## src/rtl/riscv_test_monitor.sv

```systemverilog
// riscv-tests completion monitor: decodes tohost writes into sticky pass/fail/timeout
// status, counts RUN cycles, and buffers console bytes in a small FIFO.
module riscv_test_monitor #(
  parameter logic [31:0] TOHOST_ADDR  = 32'h0000_1000,
  parameter logic [31:0] CONSOLE_ADDR = 32'h0000_1004,
  parameter int unsigned TIMEOUT      = 5000,
  parameter int unsigned FIFO_DEPTH   = 16
) (
  input  logic        clk,
  input  logic        rst,
  input  logic        wr_en,
  input  logic [31:0] wr_addr,
  input  logic [31:0] wr_data,
  input  logic [3:0]  wr_strb,
  output logic        done,
  output logic        pass,
  output logic        fail,
  output logic        timeout,
  output logic        halt,
  output logic [30:0] test_num,
  output logic [31:0] cycles,
  output logic        con_valid,
  output logic [7:0]  con_data,
  input  logic        con_ready,
  output logic        con_overflow
);

  localparam int unsigned AW       = $clog2(FIFO_DEPTH);
  localparam logic [31:0] TMO_LAST = 32'(TIMEOUT - 1);

  typedef enum logic [1:0] {
    ST_RUN  = 2'd0,
    ST_PASS = 2'd1,
    ST_FAIL = 2'd2,
    ST_TMO  = 2'd3
  } state_t;

  state_t      state_r, state_nxt_s;
  logic [31:0] cycles_r;
  logic [30:0] test_num_r;
  logic        tohost_done_s;

  // Only odd full-word tohost writes signal completion; even values are syscalls.
  assign tohost_done_s = wr_en && (wr_addr == TOHOST_ADDR) && (wr_strb == 4'hF) && wr_data[0];

  // Next-state logic: completion write takes priority over timeout expiry.
  always_comb begin
    state_nxt_s = state_r;
    case (state_r)
      ST_RUN: begin
        if (tohost_done_s) begin
          if (wr_data == 32'd1) begin
            state_nxt_s = ST_PASS;
          end else begin
            state_nxt_s = ST_FAIL;
          end
        end else if (cycles_r == TMO_LAST) begin
          state_nxt_s = ST_TMO;
        end else begin
          state_nxt_s = ST_RUN;
        end
      end
      ST_PASS, ST_FAIL, ST_TMO: state_nxt_s = state_r;
      default:                  state_nxt_s = ST_RUN;
    endcase
  end

  // State register.
  always_ff @(posedge clk) begin
    if (!rst) begin
      state_r <= ST_RUN;
    end else begin
      state_r <= state_nxt_s;
    end
  end

  // Saturating RUN-cycle counter; frozen once a terminal state is entered.
  always_ff @(posedge clk) begin
    if (!rst) begin
      cycles_r <= 32'd0;
    end else if ((state_r == ST_RUN) && (cycles_r != 32'hFFFF_FFFF)) begin
      cycles_r <= cycles_r + 32'd1;
    end
  end

  // Failing test number latch.
  always_ff @(posedge clk) begin
    if (!rst) begin
      test_num_r <= 31'd0;
    end else if ((state_r == ST_RUN) && (state_nxt_s == ST_FAIL)) begin
      test_num_r <= wr_data[31:1];
    end
  end

  assign pass     = (state_r == ST_PASS);
  assign fail     = (state_r == ST_FAIL);
  assign timeout  = (state_r == ST_TMO);
  assign done     = pass | fail | timeout;
  assign halt     = done;
  assign test_num = test_num_r;
  assign cycles   = cycles_r;

  logic [7:0]  mem_r [FIFO_DEPTH];
  logic [AW:0] wptr_r, rptr_r;
  logic        overflow_r;
  logic        empty_s, full_s, pop_s, push_req_s, push_s;

  // Extra pointer MSB distinguishes full from empty when the index bits match.
  assign empty_s    = (wptr_r == rptr_r);
  assign full_s     = (wptr_r[AW] != rptr_r[AW]) && (wptr_r[AW-1:0] == rptr_r[AW-1:0]);
  assign pop_s      = con_ready && !empty_s;
  assign push_req_s = wr_en && (wr_addr == CONSOLE_ADDR) && wr_strb[0];
  assign push_s     = push_req_s && (!full_s || pop_s);

  // Console byte storage.
  always_ff @(posedge clk) begin
    if (rst && push_s) begin
      mem_r[wptr_r[AW-1:0]] <= wr_data[7:0];
    end
  end

  // FIFO pointers and sticky overflow flag.
  always_ff @(posedge clk) begin
    if (!rst) begin
      wptr_r     <= '0;
      rptr_r     <= '0;
      overflow_r <= 1'b0;
    end else begin
      if (push_s) begin
        wptr_r <= wptr_r + 1'b1;
      end
      if (pop_s) begin
        rptr_r <= rptr_r + 1'b1;
      end
      if (push_req_s && full_s && !pop_s) begin
        overflow_r <= 1'b1;
      end
    end
  end

  assign con_valid    = !empty_s;
  assign con_data     = empty_s ? 8'h00 : mem_r[rptr_r[AW-1:0]];
  assign con_overflow = overflow_r;

endmodule
```

## config.mk

```make
export PLATFORM = ihp-sg13g2
export DESIGN_NAME = riscv_test_monitor
export DESIGN_NICKNAME = d
export VERILOG_FILES = /design/src/rtl/riscv_test_monitor.sv
export SDC_FILE = /design/constraint.sdc
export NUM_CORES = 1
export LEC_CHECK = 0
export ABC_AREA = 1
export BUFFER_PORTS_ARGS = -buffer_cell sg13g2_buf_2
export CAP_MARGIN = 20
export CORE_ASPECT_RATIO = 1.1
export CORE_MARGIN = 35
export CORE_UTILIZATION = 55
export CTS_CLUSTER_SIZE = 4
export DETAILED_ROUTE_END_ITERATION = 10
export PLACE_DENSITY_LB_ADDON = 0.15
export SLEW_MARGIN = 0
export SYNTH_ARGS = -nofsm -noshare
export SYNTH_HDL_FRONTEND = slang
export SYNTH_SLANG_ARGS = --single-unit
```

## constraint.sdc

```tcl
create_clock -name clk -period 4.2 [get_ports clk]
set_clock_uncertainty 0.2 [all_clocks]
set_input_delay 0.42 -clock clk [delete_from_list [all_inputs] [get_ports clk]]
set_output_delay 0.42 -clock clk [all_outputs]
set_load 0.02 [all_outputs]
```

## After elaboration in Yosys (flattened, before gate mapping)

Memories as Yosys holds them, arrays and structs flattened. A register that Yosys moved wholly into a read port is not among the register bits.
Cells that the tools add are included.

- Register bits: 76
- Bits in latches: 0
- Memory bits (writable): 128
- Bits in read-only memories: 0
- Input bits: 72
- Output and inout bits: 78
- Word-level logic and storage cells: 53
- Memories kept: 1

Memories:

| memory | words | width | read ports | clocked after Yosys merged registers in | write ports | line | RTL |
|---|---|---|---|---|---|---|---|
| mem_r | 16 | 8 | 1 | 1 | 1 | 103 | `logic [7:0] mem_r [FIFO_DEPTH];` |

- $add $sub $neg: 3
- $mul: 0
- Div/mod/pow operators: 0
- $lt $le $gt $ge: 0
- Equality and inequality tests: 13
- Shifts and indexed selects: 0
- Muxes and demuxes: 9
- Bitwise operators: 2
- Reduce and logical (&&, ||, !) cells: 19

Operator list:

| kind | number |
|---|---|
| $eq A32 B13 Y1 const B | 3 |
| $add A32 B1 Y32 const B | 1 |
| $eq A32 B1 Y1 const B | 1 |
| $ne A32 B32 Y1 const B | 1 |
| $logic_and A1 B1 Y1 | 13 |
| $add A5 B1 Y5 const B | 2 |
| $mux W4 | 2 |
| $mux W8 | 1 |
| $eq A2 B2 Y1 const B | 3 |
| $mux W2 | 3 |
| $eq A5 B5 Y1 | 1 |
| $eq A4 B4 Y1 | 1 |
| $eq A4 B4 Y1 const B | 1 |
| $pmux W2 S2 | 1 |
| $logic_not A1 Y1 | 3 |
| $reduce_or A3 Y1 | 1 |
| $eq A2 B1 Y1 const B | 1 |
| $logic_not A2 Y1 | 1 |
| $mux W1 | 2 |
| $or A1 B1 Y1 | 2 |
| $logic_or A1 B1 Y1 | 1 |
| $ne A1 B1 Y1 | 1 |

## Depth between registers and ports, before layout

Gate-level depths: netlist of run 1.

- Word-level depth: 8
- Mapped depth: 18
- Depth with buffers taken out: 16

## Least setup slack after synthesis of run 1

No wires, ideal clock.

- Kind: input to register
- Start point: input port wr_addr[28]
- End point: memory mem_r[10][0]
- Setup time: 0.128 ns
- Data arrival time: 1.662 ns
- Required time: 3.872 ns
- Path slack: 2.210 ns
- Stages on the path: 11
- Buffers on the path: 1
- Cells stage by stage: or4_1 > nor3_1 > nand4_1 > nor2_1 > nand2_1 > nor2_2 > inv_1 > nor3_2 > nand2_2 > buf_2 > o21ai_1

- Longest elaborated chain between the ends: 7

RTL lines:

| item | line | RTL |
|---|---|---|
| from (decl) | 12 | `input logic [31:0] wr_addr,` |
| $eq A32 B13 Y1 | 112 | `assign push_req_s = wr_en && (wr_addr == CONSOLE_ADDR) && wr_strb[0];` |
| $logic_and A1 B1 Y1 (2 in series) | 112 |  |
| $logic_and A1 B1 Y1 | 113 | `assign push_s = push_req_s && (!full_s \|\| pop_s);` |
| $logic_and A1 B1 Y1 | 117 | `if (rst && push_s) begin` |
| $mux W1 | 117 |  |
| $mux W1 (not written as such) | 118 | `mem_r[wptr_r[AW-1:0]] <= wr_data[7:0];` |
| to (decl) | 103 |  |

Every way passes these cells.

## Worst setup path in the final report of run 1

- Start point: register cycles_r[0] (netlist: cycles[0])
- End point: register cycles_r[13] (netlist: cycles[13])

- Longest elaborated chain between the ends: 2
- Elaborated cells on any way between the ends: 3

RTL lines:

| item | line | RTL |
|---|---|---|
| from (decl) | 39 | `logic [31:0] cycles_r;` |
| from (signal assigned) | 82 | `cycles_r <= cycles_r + 32'd1;` |
| branches (longest 2 deep; another with $add A32 B1 Y32) | n/a |  |

Several ways; the timed one is not identified.
A chain may end at the register's enable or synchronous reset.

==> results.py, run 1 <==
metrics = {
    "status": {
        "status": "finished, final reports clean",
    },
    "placed_design": {
        "place_area_mm2": 0.0214,
        "gp_congestion": 0.575,
        "io_buffers": 149,
        "place_ws_ns": 1.51,
        "dpl.hpwl_mm": 31.0,
    },
    "cts": {
        "cts_tree": "built",
        "insertion_delay_ns": 0.32,
        "hold_buffers": 0,
        "htreeDepth": 3,
        "root_buffer": "buf_8",
        "cts.sinks": 208,
        "cts.reportedPaths.clkPinSlew_ns": 0.02,
        "cts_resized": 0,
        "cts_setup_buffers": 0,
        "clockBufferDepth": 3,
        "cts-buffers-inserted": 61,
    },
    "timing": {
        "drv_fanout": 0,
        "period_minus_slack_ns": 2.63,
        "fin_ws_ns": 1.57,
        "worst_pin_slew_ns": 0.298,
        "rsz0062_at_grt": "no",
        "fin_crit_sh_pct": 62.6,
        "slew_headroom_pct": 88.1,
        "hold_viol": 0,
        "slew_violations": 0,
        "finalSetupTns_ns": 0,
        "clock.fmax_ghz": 0.380,
        "setup_viol": 0,
    },
    "worst_hold_path": {
        "hold_path_class": "input pin to register",
    },
    "final_layout": {
        "nets": 1691,
        "antennaDiodeCount": 0,
        "drive_above_1_share_pct": 16.7,
        "nFillCells": 1493,
        "finalInstanceArea_mm2": 0.0242,
        "syn2layout_area_growth_pct": 30.7,
    },
    "yosys": {
        "synthCells": 1170,
        "ys.warnings.count": 1,
        "syn_area_per_cell_um2": 15.8,
        "ys_ff_latch": 208,
        "yosysUniqueCellTypes": 32,
        "synth_area_mm2": 0.0185,
        "seq_area_frac_synth_pct": 55.1,
        "ys.flop_type": "dfrbpq_1",
    },
    "floorplan": {
        "die_x_um": 245,
        "io_pins": 150,
        "die-area_mm2": 0.0642,
        "fp.dieH_um": 262,
        "taps": 0,
        "start_util_pct": 56.0,
        "core-area_mm2": 0.0330,
        "placementRows": 50,
    },
    "route": {
        "ant_nets": 0,
        "drtPass1Iterations": 5,
        "finalWirelength_mm": 39.4,
        "drt_iter0_markers": 485,
        "num_vias": 9100,
        "metal2_length_mm": 22.0,
        "metal3_length_mm": 16.3,
        "wl_per_cell_um": 24.3,
        "via_per_inst": 5.61,
        "wl_metal4_mm": 1.15,
        "drc_errors": 0,
    },
    "grt": {
        "globalRouteOverflowTotal": 0,
        "grt_pass1_wl_mm": 60.8,
        "grt_max_degree": 9,
        "grt_pass1_vias": 9157,
        "grt_usage_pct": 8.09,
        "antenna_found_initial": 0,
    },
    "power": {
        "power.density_mw_per_mm2": 232,
        "vdd_drop_max_uv": 2170,
        "p_leak_uw": 0.713,
    },
    "critical_path": {
        "path_class": "register to register",
        "critPathMaxFanout": 8,
        "end_kind": "register",
        "cp-start-kind": "register",
        "arrival_ns": 2.62,
        "worstPathRequired_ns": 4.19,
    },
    "flow_run": {
        "drv_cap": 0,
    },
}
## power by group
group	internal, µW	total, µW	switching, µW
registers	2690	2690	1.45
clock network	2070	2830	755
logic	28.4	92.2	63.7
## layout by cell type (no fill, tap or decap), types with 20 or more instances in the layout
| master | Yosys | routed |
|---|---|---|
| nand2_1 | 250 | 250 |
| dfrbpq_1 | 208 | 208 |
| tiehi | 1 | 208 |
| o21ai_1 | 173 | 173 |
| buf_2 | 21 | 149 |
| a21oi_1 | 126 | 126 |
| buf_1 | 51 | 106 |
| inv_1 | 100 | 100 |
| buf_16 | 2 | 56 |
| nor3_1 | 41 | 41 |
| nor2_1 | 33 | 33 |
| nand2_2 | 32 | 32 |
| a221oi_1 | 29 | 29 |
| nand3_1 | 21 | 21 |
| nor4_1 | 20 | 20 |
## critical path, stage by stage (launching register included)
cell and delay (ns):
dfrbpq_1 0.22, nand2_2 0.08, nor3_2 0.11, nand4_1 0.18
nor3_2 0.15, nand4_1 0.28, nor3_2 0.20, nand3_1 0.15
nand2_2 0.06, nand2_2 0.12, buf_1 0.18, buf_1 0.18
buf_1 0.17, nand2_1 0.07, nand2_1 0.05, a21oi_1 0.09
## logic make-up after synthesis
kind of cell	share of synthesized area (%)
buffers and inverters	6.88
XOR/XNOR	0.707
other	0.0393
AND/OR/NAND/NOR	19.9
AO/OA/AOI/OAI	17.3
flip-flops	55.1
## worst paths after layout
check                             startpoint            to  slack (ns)  depth (start not counted)
worst max-delay path               cycles[0]    cycles[13]        1.57                         15
worst min-delay path             wr_data[22]  test_num[21]        0.08                          3
worst max register to register     cycles[0]    cycles[13]        1.57                         15
worst min register to register  con_overflow  con_overflow        0.08                          2
## through the flow
stage / instances / total power [µW] / hold WS, ns / util, %
global route: 1621 / 5730 / 0.0436 / 73.2
CTS: 1621 / 5630 / 0.0447 / 73.2
floorplan: 1377 / 2760 / 0.0679 / -
global placement: 1556 / 2800 / 0.0759 / 64.8
detailed placement: 1556 / 2800 / 0.0764 / 64.8
finish: 1621 / 5610 / 0.0752 / 73.2
## state kept, by name, indices dropped and copies added, names as in the netlist, named ones only
name	flops
con_overflow	1
rptr_r	5
mem_r	128
cycles	32
wptr_r	5
test_num	31
state_r	2
## per-layer routing
layer	track usage [%]	part of all wire (%)
Metal5	0	0.013
Metal4	0	2.9
Metal3	12.1	41
Metal2	21.1	56
## final cells by class
type / instances / area [µm²] / share of cell area, %
clock buffer: 65 / 2750 / 11.4
multi-input combinational: 782 / 7010 / 29.0
sequential: 208 / 10200 / 42.2
timing repair buffer: 255 / 2120 / 8.78
inverter: 103 / 573 / 2.37
tie: 208 / 1510 / 6.25
## cells in the mapped netlist (4+ instances only)
cell type / count / area share, %
o21ai_1: 173 / 8.5
buf_1: 51 / 2.0
nor2_1: 33 / 1.3
nand4_1: 9 / 0.53
nor3_2: 5 / 0.44
inv_1: 100 / 2.9
nand2_1: 250 / 9.8
nand2b_2: 4 / 0.31
dfrbpq_1: 208 / 55
nor3_1: 41 / 2.0
nor4_1: 20 / 1.2
a21oi_2: 4 / 0.31
nand2_2: 32 / 1.9
buf_2: 21 / 1.0
nor2b_1: 5 / 0.25
a21oi_1: 126 / 6.2
xnor2_1: 7 / 0.55
nand3_1: 21 / 1.0
and2_1: 6 / 0.29
a221oi_1: 29 / 2.3
nor2_2: 7 / 0.41
Power figures use the tool's default switching activity.
==> inputs of run 2 (changes only) <==
Clock period 4.2 ns to 2.5 ns, I/O delays scaled along.
==> results.py, run 2 (same netlist as run 1, synthesis figures left out) <==
metrics = {
    "status": {
        "status": "finished, final reports clean",
    },
    "critical_path": {
        "worstPathRequired_ns": 2.05,
        "end_kind": "primary output",
        "arrival_ns": 1.89,
        "path_class": "register to primary output",
        "cp-start-kind": "register",
        "critPathMaxFanout": 8,
    },
    "final_layout": {
        "nFillCells": 1425,
        "utilization_pct": 74.9,
        "final_cells": 1661,
        "antennaDiodeCount": 0,
        "final_cell_mix": "250 x nand2_1, 208 x dfrbpq_1, 208 x tiehi",
        "layout_commonest_cell": "nand2_1",
        "largest_reg_flops": 128,
        "nets": 1731,
        "syn2layout_area_growth_pct": 33.8,
        "drive_above_1_share_pct": 16.4,
    },
    "cts": {
        "cts.reportedPaths.clkPinSlew_ns": 0.02,
        "htreeDepth": 3,
        "clockBufferDepth": 3,
        "cts_resized": 0,
        "root_buffer": "buf_8",
        "cts.sinks": 208,
        "cts-buffers-inserted": 61,
        "insertion_delay_ns": 0.32,
        "cts_tree": "built",
    },
    "timing": {
        "slew_violations": 0,
        "finalSetupTns_ns": 0,
        "period_minus_slack_ns": 2.34,
        "worst_pin_slew_ns": 0.309,
        "slew_headroom_pct": 87.7,
        "drv_fanout": 0,
        "hold_viol": 0,
        "setup_viol": 0,
        "clock.fmax_ghz": 0.427,
        "fin_crit_sh_pct": 93.6,
    },
    "floorplan": {
        "die_x_um": 245,
        "fp.dieH_um": 262,
        "placementRows": 50,
        "core-area_mm2": 0.0330,
        "die-area_mm2": 0.0642,
        "io_pins": 150,
        "start_util_pct": 56.0,
        "taps": 0,
    },
    "grt": {
        "grt_pass1_wl_mm": 64.7,
        "antenna_found_initial": 0,
        "grt_pass1_vias": 9372,
        "globalRouteOverflowTotal": 0,
        "grt_max_degree": 9,
        "grt_usage_pct": 8.69,
    },
    "placed_design": {
        "io_buffers": 149,
        "gp_congestion": 0.580,
        "dpl.hpwl_mm": 32.4,
        "dp.cells": 1565,
    },
    "route": {
        "num_vias": 9459,
        "wl_per_cell_um": 25.6,
        "via_per_inst": 5.69,
        "drc_errors": 0,
        "drtPass1Iterations": 5,
        "finalWirelength_mm": 42.5,
        "ant_nets": 0,
        "drt_iter0_markers": 593,
    },
    "worst_hold_path": {
        "hold_path_class": "input pin to register",
    },
    "power": {
        "power.density_mw_per_mm2": 383,
        "p_leak_uw": 0.696,
        "vdd_drop_max_uv": 6710,
    },
    "flow_run": {
        "drv_cap": 0,
    },
}
==> run 2: power breakdown <==
group / switching [µW] / internal (µW)
combinational: 117 / 70.9
clock: 1270 / 3480
sequential: 2.68 / 4520
==> run 2: stage by stage <==
| stage | worst slack (ns) | hold WS, ns | cell area, µm² | total power (µW) |
|---|---|---|---|---|
| floorplan | 0.599 | 0.0679 | 20000 | 4630 |
| global placement | 0.245 | 0.0771 | 21500 | 4700 |
| detailed placement | 0.246 | 0.0815 | 21500 | 4700 |
| CTS | 0.171 | 0.00359 | 24700 | 9480 |
| global route | -0.00758 | 0.0175 | 24700 | 9640 |
| finish | 0.160 | 0.0283 | 24700 | 9460 |
==> run 2: final timing paths <==
check | startpoint | endpoint | slack, ns | cells after the start
worst max-delay path | register | con_data[7] | 0.16 | 9
worst min-delay path | wr_data[6] | mem_r[14][6] | 0.03 | 3
worst max register to register | cycles[0] | cycles[18] | 0.23 | 14
worst min register to register | mem_r[0][6] | mem_r[0][6] | 0.09 | 2
==> run 2: repair_timing <==
item,4_1_cts,5_1_grt
hold endpoints to repair,34,0
setup buffers,0,1
endpoints found under the setup margin,0,13
hold buffers,30,0
==> run 2: area by class of cell <==
| class | instances | area, µm² | area share, % |
|---|---|---|---|
| sequential | 208 | 10200 | 41.2 |
| multi-input combinational | 782 | 7010 | 28.4 |
| clock buffer | 65 | 2750 | 11.1 |
| timing repair buffer | 295 | 2690 | 10.9 |
| tie | 208 | 1510 | 6.11 |
| inverter | 103 | 573 | 2.32 |
==> run 2: layer usage <==
| metal | up-vias | routed length [µm] | global-route usage, % |
|---|---|---|---|
| Metal2 | 4238 | 23300 | 23.1 |
| Metal3 | 339 | 16800 | 12.4 |
| Metal1 | 4875 | - | - |
| Metal5 | - | 35 | 0 |
| Metal4 | 7 | 2240 | 0.320 |
==> run 2: worst max-delay path, cell delays in order (launching register included) <==
cell and delay [ns]:
dfrbpq_1 0.21, buf_1 0.16, buf_1 0.20, buf_1 0.19
buf_1 0.19, a21oi_1 0.10, a21oi_1 0.09, a221oi_1 0.09
nor3_1 0.17, buf_2 0.16
